[config.mk]
export PLATFORM = ihp-sg13g2
export DESIGN_NAME = stage_memory
export DESIGN_NICKNAME = d
export VERILOG_FILES = /design/src/rtl/stage_memory.sv
export SDC_FILE = /design/constraint.sdc
export NUM_CORES = 1
export LEC_CHECK = 0
export BUFFER_PORTS_ARGS = -buffer_cell sg13g2_buf_2
export CAP_MARGIN = 20
export CORE_ASPECT_RATIO = 2
export CORE_UTILIZATION = 55
export CTS_BUF_LIST = sg13g2_buf_8 sg13g2_buf_16
export CTS_CLUSTER_SIZE = 5
export DETAILED_ROUTE_END_ITERATION = 8
export PLACE_DENSITY_LB_ADDON = 0.25
export SKIP_LAST_GASP = 1
export SLEW_MARGIN = 0
export SYNTH_ARGS = -nofsm -noshare
export SYNTH_HDL_FRONTEND = slang
export SYNTH_SLANG_ARGS = --single-unit
[constraint.sdc]
create_clock -name clk -period 1.7 [get_ports clk]
set_clock_uncertainty 0.2 [all_clocks]
set_input_delay 0.17 -clock clk [delete_from_list [all_inputs] [get_ports clk]]
set_output_delay 0.17 -clock clk [all_outputs]
set_load 0.005 [all_outputs]
[src/rtl/stage_memory.sv]
// -----------------------------------------------------------------------------
// stage_memory
//   Vector memory stage that sits right after execute. On NONE it passes the
//   ALU vector through to writeback. LOAD and STORE move one element per cycle
//   through a single-port, element-wide data memory, and hold upstream frozen
//   with stall for the rest of the transfer.
//
// Ports
//   clk        rising-edge clock
//   reset      asynchronous, active-low reset
//   MemOp      00 NONE, 01 LOAD, 10 STORE, 11 treated as NONE (sampled in IDLE)
//   base_addr  element address of lane 0
//   vect_alu   execute-stage result vector (lane i = bits [i*W +: W])
//   vect_st    store-data vector (captured on the first store cycle)
//   mem_addr   data-memory address (combinational)
//   mem_wdata  data-memory write data (combinational)
//   mem_we     data-memory write enable (combinational)
//   mem_rdata  data-memory read data, valid one cycle after its address
//   stall      freeze request to upstream stages (combinational)
//   vect_out   registered result vector to writeback
//   out_valid  registered, high for the one cycle after vect_out is written
// -----------------------------------------------------------------------------
module stage_memory #(
  parameter int registerSize = 8,
  parameter int vectorSize   = 4,
  parameter int addrWidth    = 8
) (
  input  logic                               clk,
  input  logic                               reset,
  input  logic [1:0]                         MemOp,
  input  logic [addrWidth-1:0]               base_addr,
  input  logic [vectorSize*registerSize-1:0] vect_alu,
  input  logic [vectorSize*registerSize-1:0] vect_st,
  output logic [addrWidth-1:0]               mem_addr,
  output logic [registerSize-1:0]            mem_wdata,
  output logic                               mem_we,
  input  logic [registerSize-1:0]            mem_rdata,
  output logic                               stall,
  output logic [vectorSize*registerSize-1:0] vect_out,
  output logic                               out_valid
);

  localparam int VW = vectorSize * registerSize;
  localparam int CW = $clog2(vectorSize + 1);
  // Counter value on the final LOAD cycle (all lanes fetched).
  localparam logic [CW-1:0] LD_LAST_C = CW'(vectorSize);
  // Counter value on the final STORE cycle (last lane written).
  localparam logic [CW-1:0] ST_LAST_C = CW'(vectorSize - 1);

  localparam logic [1:0] OP_LOAD  = 2'b01;
  localparam logic [1:0] OP_STORE = 2'b10;

  typedef enum logic [1:0] {
    IDLE  = 2'b00,
    LOAD  = 2'b01,
    STORE = 2'b10
  } state_t;

  state_t                 state_r, state_nx_s;
  logic [CW-1:0]          cnt_r, cnt_nx_s;
  logic [addrWidth-1:0]   base_r, base_nx_s;
  logic [VW-1:0]          st_r, st_nx_s;
  logic [VW-1:0]          ld_r, ld_nx_s;
  logic [VW-1:0]          vout_nx_s;
  logic                   ov_nx_s;

  logic [VW-1:0]          ld_cap_s;
  logic [registerSize-1:0] st_lane_s;

  logic [addrWidth-1:0]   addr_s;
  logic [registerSize-1:0] wdata_s;
  logic                   we_s;
  logic                   stall_s;

  // Load buffer with the lane addressed by the counter replaced by mem_rdata;
  // on the last LOAD cycle this is the complete vector, last lane included.
  always_comb begin
    ld_cap_s = ld_r;
    for (int i = 0; i < vectorSize; i++) begin
      ld_cap_s[i*registerSize +: registerSize] =
        (cnt_r == CW'(i + 1)) ? mem_rdata : ld_r[i*registerSize +: registerSize];
    end
  end

  // Select the latched store lane addressed by the counter (AND-OR mux).
  always_comb begin
    st_lane_s = '0;
    for (int i = 0; i < vectorSize; i++) begin
      st_lane_s = st_lane_s |
        ({registerSize{cnt_r == CW'(i)}} & st_r[i*registerSize +: registerSize]);
    end
  end

  // Next-state, datapath updates and ungated memory-side outputs.
  always_comb begin
    state_nx_s = state_r;
    cnt_nx_s   = cnt_r;
    base_nx_s  = base_r;
    st_nx_s    = st_r;
    ld_nx_s    = ld_r;
    vout_nx_s  = vect_out;
    ov_nx_s    = 1'b0;
    addr_s     = '0;
    wdata_s    = '0;
    we_s       = 1'b0;
    stall_s    = 1'b0;
    case (state_r)
      IDLE: begin
        case (MemOp)
          OP_LOAD: begin
            addr_s     = base_addr;
            stall_s    = 1'b1;
            base_nx_s  = base_addr;
            cnt_nx_s   = CW'(1);
            state_nx_s = LOAD;
          end
          OP_STORE: begin
            addr_s    = base_addr;
            wdata_s   = vect_st[registerSize-1:0];
            we_s      = 1'b1;
            base_nx_s = base_addr;
            st_nx_s   = vect_st;
            // A single-lane store finishes in this cycle.
            if (LD_LAST_C > CW'(1)) begin
              stall_s    = 1'b1;
              cnt_nx_s   = CW'(1);
              state_nx_s = STORE;
            end else begin
              stall_s    = 1'b0;
              cnt_nx_s   = '0;
              state_nx_s = IDLE;
            end
          end
          default: begin
            vout_nx_s = vect_alu;
            ov_nx_s   = 1'b1;
          end
        endcase
      end
      LOAD: begin
        ld_nx_s = ld_cap_s;
        if (cnt_r < LD_LAST_C) begin
          addr_s   = base_r + addrWidth'(cnt_r);
          stall_s  = 1'b1;
          cnt_nx_s = cnt_r + CW'(1);
        end else begin
          // Whole vector published at once; partial lanes never reach vect_out.
          vout_nx_s  = ld_cap_s;
          ov_nx_s    = 1'b1;
          cnt_nx_s   = '0;
          state_nx_s = IDLE;
        end
      end
      STORE: begin
        addr_s  = base_r + addrWidth'(cnt_r);
        wdata_s = st_lane_s;
        we_s    = 1'b1;
        if (cnt_r < ST_LAST_C) begin
          stall_s  = 1'b1;
          cnt_nx_s = cnt_r + CW'(1);
        end else begin
          stall_s    = 1'b0;
          cnt_nx_s   = '0;
          state_nx_s = IDLE;
        end
      end
      default: begin
        cnt_nx_s   = '0;
        state_nx_s = IDLE;
      end
    endcase
  end

  // Force memory controls and stall quiet while reset is asserted, without
  // waiting for a clock edge.
  always_comb begin
    if (!reset) begin
      mem_addr  = '0;
      mem_wdata = '0;
      mem_we    = 1'b0;
      stall     = 1'b0;
    end else begin
      mem_addr  = addr_s;
      mem_wdata = wdata_s;
      mem_we    = we_s;
      stall     = stall_s;
    end
  end

  // State, counter, latched operands and registered writeback outputs.
  always_ff @(posedge clk or negedge reset) begin
    if (!reset) begin
      state_r   <= IDLE;
      cnt_r     <= '0;
      base_r    <= '0;
      st_r      <= '0;
      ld_r      <= '0;
      vect_out  <= '0;
      out_valid <= 1'b0;
    end else begin
      state_r   <= state_nx_s;
      cnt_r     <= cnt_nx_s;
      base_r    <= base_nx_s;
      st_r      <= st_nx_s;
      ld_r      <= ld_nx_s;
      vect_out  <= vout_nx_s;
      out_valid <= ov_nx_s;
    end
  end

endmodule

* Yosys cells after proc, flatten, opt, wreduce, memory -nomap -nowiden
Index checks and enable logic that the tools add are counted.
Operators by class: add/subtract/negate cells 2, $mul 0, divide/modulo/power cells 0, order comparisons 2, equal/unequal tests 13, shift-type cells 0, muxes and demuxes 33, bitwise gates (word level) 7, reduce and logical (&&, ||, !) cells 8
Operators by type and width (count):
- 8-bit 2-to-1 mux | 9
- 32-bit 2-to-1 mux | 2
- 32-bit one-hot mux with 2 select lines | 1
- 8-bit AND | 4
- 8-bit OR | 3
- 8-bit one-hot mux with 3 select lines | 1
- 8-bit one-hot mux with 2 select lines | 1
- 3-bit 2-to-1 mux | 3
- 3-bit one-hot mux with 3 select lines | 1
- 8-bit by 3-bit adder with 8-bit output | 1
- 1-bit 2-to-1 mux | 8
- 2-bit != test (second input constant) | 4
- 3-bit by 2-bit == test with 1-bit output (second input constant) | 2
- 2-bit one-hot mux with 3 select lines | 1
- 3-bit AND reduction | 2
- 2-bit by 1-bit == test with 1-bit output (second input constant) | 2
- 2-bit == test (second input constant) | 2
- 2-bit 2-to-1 mux | 2
- 1-bit one-hot mux with 2 select lines | 2
- 2-bit one-hot mux with 2 select lines | 1
- 2-bit AND reduction | 2
- 3-bit by 1-bit adder with 3-bit output (second input constant) | 1
- 3-bit by 1-bit == test with 1-bit output (second input constant) | 1
- 3-bit == test (second input constant) | 1
- other kinds (8) | 8
Storage, ports and cells: bits in registers 110, bits in latches 0, memory bits (writable) 0, ROM bits 0, bits of input ports 84, output and inout port bits 51, memories 0

* Logic depth before layout (Yosys ltp)
Gate-level depths: netlist of run 1.
depth in word-level cells 7, depth in mapped cells 8, mapped depth without buffers 5

* Least setup slack after synthesis of run 1
No wires, ideal clock.
kind reg-to-output, start point register cnt_r[0], end point output port mem_wdata[0], data arrival time 0.981 ns, slack 0.349 ns, stages on the path, launching flop included 6, buffers on the path 2, cell sequence dfrbpq_1 buf_16 buf_1 mux4_1 a22oi_1 inv_1
Between the ends: word-level cells in the longest chain between the ends 7, elaborated cells between the ends (all ways) 13, classes of those cells eq/ne (3); mux (2); bitwise (7); reduce/logical (1)
Ends and longest elaborated chain:
- from (decl) | line 60 | logic [CW-1:0] cnt_r, cnt_nx_s;
- from (signal assigned) | line 202 | cnt_r <= cnt_nx_s;
- 3-bit by 1-bit == test with 1-bit output / 3-bit logical NOT (equally long branches) | line 90 | ({registerSize{cnt_r == CW'(i)}} & st_r[i*registerSize +: registerSize]);
- 8-bit AND | line 90
- 8-bit OR (2 in series) | line 89 | st_lane_s = st_lane_s |
- 8-bit OR (*) | line 89
- 8-bit one-hot mux with 2 select lines (*) | line 107 | case (state_r)
- 8-bit 2-to-1 mux (*) | line 177 | if (!reset) begin
- to (decl) | line 35 | output logic [registerSize-1:0] mem_wdata,
Mark *: on every way between the ends. The rest lies on a longest branch, timed or not.

* Final worst setup path of run 1
start point register cnt_r[1], end point output port mem_addr[7]
Between the ends: word-level cells in the longest chain between the ends 4, elaborated cells between the ends (all ways) 5, classes of those cells add/sub (1); order compare (1); mux (3)
Ends and longest elaborated chain:
- 8-bit by 3-bit adder with 8-bit output / 3-bit < comparator (equally long branches) | line 143, 155, 142
- 8-bit 2-to-1 mux | line 142 | if (cnt_r < LD_LAST_C) begin
- 8-bit one-hot mux with 3 select lines (*) | line 107
- 8-bit 2-to-1 mux (*) | line 177
- to (decl) | line 34 | output logic [addrWidth-1:0] mem_addr,
Marks and branches as above.

==> impl_summary.md, run 1 <==
Logic synthesis
The most common cell in the netlist is sg13g2_dfrbpq_1. The number of distinct library cell variants in the gate-level netlist after synthesis is 31. Summing every instance area after synthesis gives 0.00995 mm^2. The share of the synthesized area in the top cell type is 54.2%. The leading area contributor after synthesis is sg13g2_dfrbpq_1. The top flip-flop cell by instance count after synthesis is sg13g2_dfrbpq_1. In the synthesized netlist, the cells that appear most often are sg13g2_dfrbpq_1, sg13g2_mux2_1, sg13g2_o21ai_1, sg13g2_nand2_1, sg13g2_a22oi_1.

The number of standard cells after synthesis is 471. The synthesized net count is 555. The total of flip-flops plus latches after synthesis is 110. The mean instance size in the synthesized netlist is 21.1 um^2.

In the post-synthesis netlist, the biggest area contributors are sg13g2_dfrbpq_1, sg13g2_mux2_1, sg13g2_o21ai_1. The part of the Yosys area used for sequential elements is 54.2%. The count of yosys warnings during synthesis is 1.

Timing
The actual slew at the worst max-slew pin is 0.276 ns. The number of max-fanout violations in the final report came to 1. The number of pins with negative max-slew slack in the final report is 0. The final-report setup violation count is 4. Setup repair after global routing could not meet its margin everywhere. Setup slack on the critical path of the routed design comes to -0.0379 ns. The period utilization is 102%. The final-report hold violation count is 0.

The final period demand of the worst path is between 1.5 and 2 ns. The maximum frequency from static timing analysis is 575 MHz. The worst max-slew margin expressed relative to the limit is 89.0%.

GRT
The number of antenna violations at the first check in global routing is 0. The global-route wire length before repair is 33800 um. In the global route stage, overall resource usage came out at 10.3%.

The number of global-route vias before repair is around 5000. Entering global routing, the biggest net connects 17 pins. Summed over all layers, the global routing overflow is 0.

Power
The analysis attributes to cell leakage a power of between 300 and 400 nW. The maximum resistive drop on vdd is 9.92 mV. For this design the ratio of total power to cell area is roughly 820 mW/mm^2.

Die
The region available for standard cell placement spans between 0.015 and 0.02 mm^2. The die is 225 um tall. Measured along the x axis, the die boundary spans 130 um.

For this configuration, the core starts out at a cell density of 56.8%. The number of well taps is 0. During I/O placement, the number of pins put on the boundary was between 100 and 150. The die covers 0.0293 mm^2. The number of placement rows is around 50.

Detailed routing
The number of detailed-routing iterations run before antenna repair is 4. For this run, design rule violations remaining after detail routing come to 0. The via count is around 4600.

For this block, the routed nets add up to 22000 um of wire. In this run, the number of DRC markers left after iteration 0 of detailed routing was 231. The post-detailed-route count of antenna-violating nets is 0. The via-per-instance ratio is 6.35. After detailed routing, the average wire length per cell comes to 30.0 um.

Clock network
The root buffer cell is sg13g2_buf_8. After clock tree synthesis, the clock-pin slew on the worst setup and hold paths is approximately 0.03 ns. The CTS tree is done. The clock insertion delay at the later pin of the skew report is 0.29 ns. The clock sink count is 110.

Clock tree synthesis inserted a total of 17 buffers. The clock passes through at most 2 buffers. In this run the number of H-tree levels came out at 4.

Setup path
STA classifies the critical path endpoint as a primary output. The largest fanout of any net on the critical path is 5. The kind of start point of the critical path is a flop. The type of the worst setup path is flop to primary output.

The arrival time reported for the critical path endpoint is 1.37 ns. For the worst setup path, the data required time is between 1 and 1.5 ns.

Cells and area
The count of fill cells added during filler insertion is 630. At the end of the flow the core is filled with cells to 76.5%. The number of diodes added for antenna fixing is 0.

The final-stage net count is just over 800. Cells with a size suffix above 1 make up between 20 and 25% of the layout. Compared with the post-synthesis result, the final layout area differs by 34.7%.

Placed design
Port buffering added 134 buffers. The minimum setup slack after placement is approximately 0.18 ns. The HPWL after detailed placement is about 15000 um. The final weighted congestion in routability-driven placement is between 0.5 and 0.6.

Status
The final reports fail on max-fanout violations, negative setup slack. The flow ran to the end, but the final reports show violations.

Job
Across the run, the number of max-cap violations was 0.

Worst hold path
The tightest min-delay check is of the input pin to flop type.
[logic make-up after synthesis]
family / synth area share, %
simple gates: 6.64
mux: 21.7
buf+inv: 5.85
flops: 54.2
xor+xnor: 1.75
compound gates: 9.94
[worst paths after layout]
path / to / cells past startpoint / start / slack [ns]
hold / removal: state_r[1] / 4 / MemOp[1] / 0.04
max in group asynchronous: ld_r[22] / 4 / reset / 0.67
hold reg to reg: vect_out[8] / 2 / vect_out[8] / 0.08
setup / recovery: mem_addr[7] / 7 / cnt_r[1] / -0.04
min in group asynchronous: st_r[13] / 2 / reset / 0.10
setup reg to reg: vect_out[20] / 7 / cnt_r[1] / 0.18
[area by class of cell]
type	instances	area (um^2)	area share (%)
sequential	110	5390	40.2
multi-input combinational	302	4000	29.8
timing repair buffer	284	3150	23.5
clock buffer	17	749	5.59
inverter	16	98.0	0.731
clock inverter	2	10.9	0.0812
[critical path: stages (launching register included)]
cell	delay (ns)
sg13g2_dfrbpq_1	0.22
sg13g2_nand3_1	0.11
sg13g2_a221oi_1	0.17
sg13g2_buf_2	0.15
sg13g2_o21ai_1	0.08
sg13g2_xor2_1	0.12
sg13g2_o21ai_1	0.12
sg13g2_buf_2	0.11
[sequential cells by signal (all words and copies together), names as in the netlist]
signal     count
out_valid      1
vect_out      32
st_r          32
ld_r          32
base_r         8
cnt_r          3
state_r        2
[report_power, final]
part / internal (W) / switching (W)
combinational: 0.00185 / 0.00140
sequential: 0.00520 / 0.000484
clock: 0.00141 / 0.000717
[metrics by stage]
| step | std cells | hold slack, ns | power, W | TNS, ns | instance area, um^2 |
|---|---|---|---|---|---|
| after detailed placement | 622 | 0.0757 | 0.00865 | 0 | 11200 |
| final | 731 | 0.0425 | 0.0111 | -0.0953 | 13400 |
| after CTS | 727 | 0.0236 | 0.0110 | 0 | 13300 |
| after global placement | 622 | 0.0714 | 0.00855 | 0 | 11200 |
| after floorplan | 471 | 0.0670 | 0.00777 | 0 | 9950 |
| after global routing | 731 | 0.0502 | 0.0115 | -0.686 | 13400 |
[metal layers]
metal   GRT usage [%]  up-vias  wire length, um  share of wire, %
Metal1              -     2294                -                 -
Metal2           28.1     2243            12100                55
Metal3           14.3      105             9000                41
Metal4          0.687        2              893               4.1
Metal5              0        -               17             0.077
[repair_timing]
action | in CTS | in global routing
resized for setup | 5 | 7
setup buffers | 3 | 4
endpoints found under the setup margin | 13 | 17
gates cloned | 0 | 0
hold endpoints to repair | 106 | 0
hold buffers | 83 | 0
pin swaps | 3 | 7
[layout by cell type, fill, tap and decap left out]
master / n
sg13g2_buf_4: 2
sg13g2_xnor2_1: 5
sg13g2_dlygate4sd3_1: 83
sg13g2_and3_1: 3
sg13g2_inv_4: 2
sg13g2_nor3_2: 1
sg13g2_a21o_1: 1
sg13g2_inv_1: 16
sg13g2_nor2_1: 5
sg13g2_dfrbpq_1: 107
sg13g2_buf_16: 16
sg13g2_dfrbpq_2: 3
sg13g2_nor2b_1: 2
sg13g2_buf_8: 5
sg13g2_and2_1: 5
sg13g2_mux4_1: 8
sg13g2_or3_1: 1
sg13g2_xor2_1: 7
sg13g2_a221oi_1: 1
sg13g2_nor3_1: 3
sg13g2_mux2_1: 102
sg13g2_nand2b_2: 1
sg13g2_nor2_2: 3
sg13g2_a21oi_1: 7
sg13g2_o21ai_1: 50
sg13g2_buf_1: 52
sg13g2_nand4_1: 1
sg13g2_a22oi_1: 41
sg13g2_buf_2: 143
sg13g2_nand2_1: 45
sg13g2_nand2_2: 4
sg13g2_nand3_1: 4
sg13g2_nand2b_1: 2
(Power assumes the default switching activity.)
==> run 2: changes to the inputs <==
- CORE_UTILIZATION: 55 -> 45
- REMOVE_ABC_BUFFERS: not set -> 1
==> run 2 against run 1 <==
Effect of this change: the run ends with max-fanout violations unresolved; setup slack better by 0.055 ns; power is 0.28% lower; sequential share of layout area fell by 0.057 points; critical path depth stayed put; fmax increased by 3.3%; highest routed layer is now Metal4; core utilization shrank 15 points; via count shrank 2.4%; clock power barely moved; sequential power down 0.7%; die area up 17%; register-to-register slack gained 0.02 ns; global-route usage down 1.9 points.
==> impl_summary.md, run 2 (same netlist as run 1, synthesis figures left out) <==
Detailed routing
The via-per-instance ratio is 6.16 (-3.0%). The post-detailed-route count of antenna-violating nets came to 0 (unchanged). The via count is 4534 (-2.4%).

The final routed DRC violation total is 0 (unchanged). The routed wire length on Metal4 is 774 um (-13%). The number of detailed-routing iterations run before antenna repair came to 4 (unchanged).

The detailed-route wire length per cell came to 29.1 um (-3.2%). The wire length on Metal2 is 11800 um (-2.5%). The detailed-routed wire length on Metal3 is 8870 um (-1.4%). The aggregate routed wire length is 21400 um (-2.5%).

The DRC violation total after the first TritonRoute iteration is 180 (-22%). In this run the top signal layer used is Metal4.

Cells and area
The multi-input logic area came to 0.00398 mm^2 (-0.41%). The non-filler instance count after layout is 736 (+0.68%). In the layout the commonest cells are sg13g2_buf_2, sg13g2_dfrbpq_1, sg13g2_mux2_1, sg13g2_dlygate4sd3_1, sg13g2_buf_1.

Compared with the post-synthesis result, the final layout area differs by 35.0%. The ratio of cells with drive above 1 in the final layout is 24.2% (-0.44 points). In the final layout, the registers with the most flip-flops are ld_r: 32 flops, st_r: 32 flops, vect_out: 32 flops. The footprint of the flip-flops and latches came to 0.00540 mm^2 (+0.10%). Leaving out fill and tap cells, the most frequent cell in the layout is sg13g2_buf_2. The number of diodes added for antenna fixing is 0 (unchanged). The final-stage net count is 820 (+0.61%). The count of fill cells added during filler insertion came to 1050 (+67%).

GRT
The number of antenna violations at the first check in global routing is 0 (unchanged). The maximum number of pins on one net before global-route repair is 17 (unchanged). The number of global-route vias before repair was 4606 (-5.7%). The global route total overflow is 0 (unchanged). The global-route wire length before repair was 32100 um (-5.1%). The total track usage is 8.37% (-1.9 points).

Timing
The final-report hold violation count came to 0 (unchanged). The actual slew at the worst max-slew pin is 0.340 ns (+0.0647 ns). The period utilization is 99.0% (-3.2 points). The final-report setup violation count was 0 (-4). The aggregate negative setup slack is 0 ns (+0.0953 ns). The final period demand of the worst path is 1.68 ns (-0.0549 ns). The worst max-slew margin expressed relative to the limit is 86.4% (-2.6 points). The number of pins with negative max-slew slack in the final report was 0 (unchanged).

The maximum frequency from static timing analysis came to 594 MHz (+3.3%). Setup repair after global routing could not meet its margin everywhere. The number of max-fanout violations in the final report is 1 (unchanged).

Setup path
On the critical path, the stage with the largest delay is an instance of sg13g2_dfrbpq_2. The cell depth of the worst flop-to-flop path is 7 (unchanged). The required time reported for the critical path endpoint is 1.33 ns (about the same). The arrival time reported for the critical path endpoint is 1.31 ns (-0.06 ns).

The sum of buffers and inverters on the critical path came to 2 (unchanged). The type of the worst setup path is flop to primary output. The signal on the critical path passes through nand3_1 > a221oi_1 > buf_2 > o21ai_1 > xor2_1 > o21ai_1 > buf_2. The path length in cells of the critical path came to 7 (unchanged). The cell class contributing the biggest share of worst-path delay is compound AO/OA/AOI/OAI gates. The largest fanout of any net on the critical path is 5 (unchanged). The worst setup path is captured at a primary output.

The kind of start point of the critical path is a flop. The delay contributed by the slowest stage of the critical path is 0.20 ns (-0.02 ns).

Clock network
The clock sink count came to 110 (unchanged). The clock insertion delay at the later pin of the skew report came to 0.30 ns (about the same). The maximum buffer depth of the clock tree came to 2 (unchanged). The CTS tree is done.

The tree is rooted in a sg13g2_buf_8. The number of clock buffers inserted by TritonCTS is 17 (unchanged). The clock-pin slew on the worst setup and hold paths is 0.03 ns (about the same).

The H-tree level count was 4 (unchanged).

Die
The floorplan die width came to 140 um (+7.7%). The die outline area was 0.0344 mm^2 (+17%). The initial standard-cell utilization of the core is 45.7% (-11 points). The count of pins on the block boundary is 135 (unchanged). The number of placement rows is 55 (+12%). The chip height is 245 um (+8.9%).

The total core area is 0.0218 mm^2 (+24%). The number of well taps came to 0 (unchanged).

Status
The checks that failed: max-fanout violations. The flow ran to the end, but the final reports show violations.

Power
The maximum resistive drop on vdd came to 7.93 mV (-20%). The post-layout total power is 0.0110 W (-0.28%). The power density over cell area is 821 mW/mm^2 (-0.53%). The static power due to leakage is 640 nW (+62%).

Worst hold path
The classification of the worst-slack hold path is input pin to async pin.

Placed design
The number of buffers added on ports is 134 (unchanged). The final weighted congestion in routability-driven placement is 0.543 (-3.3%). The post-placement cell count is 621 (-0.16%). The HPWL after detailed placement was 15900 um (+4.9%).

Job
The max capacitance violation total is 0 (unchanged).
==> run 2: repair_timing <==
item                       CTS  global route
pin swaps                    4            11
gates resized for setup      8             2
hold buffers                83             0
hold endpoints to repair   106             0
setup buffers                2            11
setup endpoints to repair   14            17
==> run 2: cell type report <==
| class | count | area share, % |
|---|---|---|
| clock inverter | 2 | 0.0810 |
| clock buffer | 17 | 5.58 |
| sequential | 110 | 40.2 |
| multi-input combinational | 302 | 29.6 |
| timing repair buffer | 289 | 23.8 |
| inverter | 16 | 0.729 |
==> run 2: final timing paths <==
path,start,end,slack (ns)
max reg2reg,cnt_r[1],vect_out[16],0.20
min reg2reg,vect_out[28],vect_out[28],0.08
max in group asynchronous,reset,ld_r[26],0.61
min,reset,vect_out[13],0.08
min in group clk,vect_out[28],vect_out[28],0.08
max,base_r[0],mem_addr[4],0.02
==> run 2: stage by stage <==
stage / cell area (um^2) / worst slack (ns) / hold WS (ns) / util [%]
2_1_floorplan: 9460 / -0.681 / 0.0670 / -
3_3_place_gp: 11200 / 0.152 / 0.0698 / 51.3
3_5_place_dp: 11200 / 0.112 / 0.0750 / 51.3
4_1_cts: 13300 / -0.0127 / 0.0634 / 61.3
5_1_grt: 13400 / -0.103 / 0.0752 / 61.8
6_report: 13400 / 0.0170 / 0.0753 / 61.8
==> run 2: metal layers <==
metal   global-route usage [%]  vias up
Metal1                       -     2307
Metal2                    22.6     2143
Metal4                   0.263        0
Metal3                    11.8       84
Metal5                       0        -
==> run 2: worst reg2reg max path, stage by stage, from the launching register on <==
cell,delay [ns]
sg13g2_dfrbpq_2,0.20
sg13g2_buf_1,0.14
sg13g2_nand2_1,0.11
sg13g2_nand2b_1,0.14
sg13g2_buf_1,0.22
sg13g2_mux2_1,0.19
sg13g2_a22oi_1,0.06
sg13g2_o21ai_1,0.11
==> run 2: report_power, final <==
group,switching (W),internal (W)
sequential,0.000443,0.00520
combinational,0.00139,0.00186
clock,0.000725,0.00141
total,0.00255,0.00847
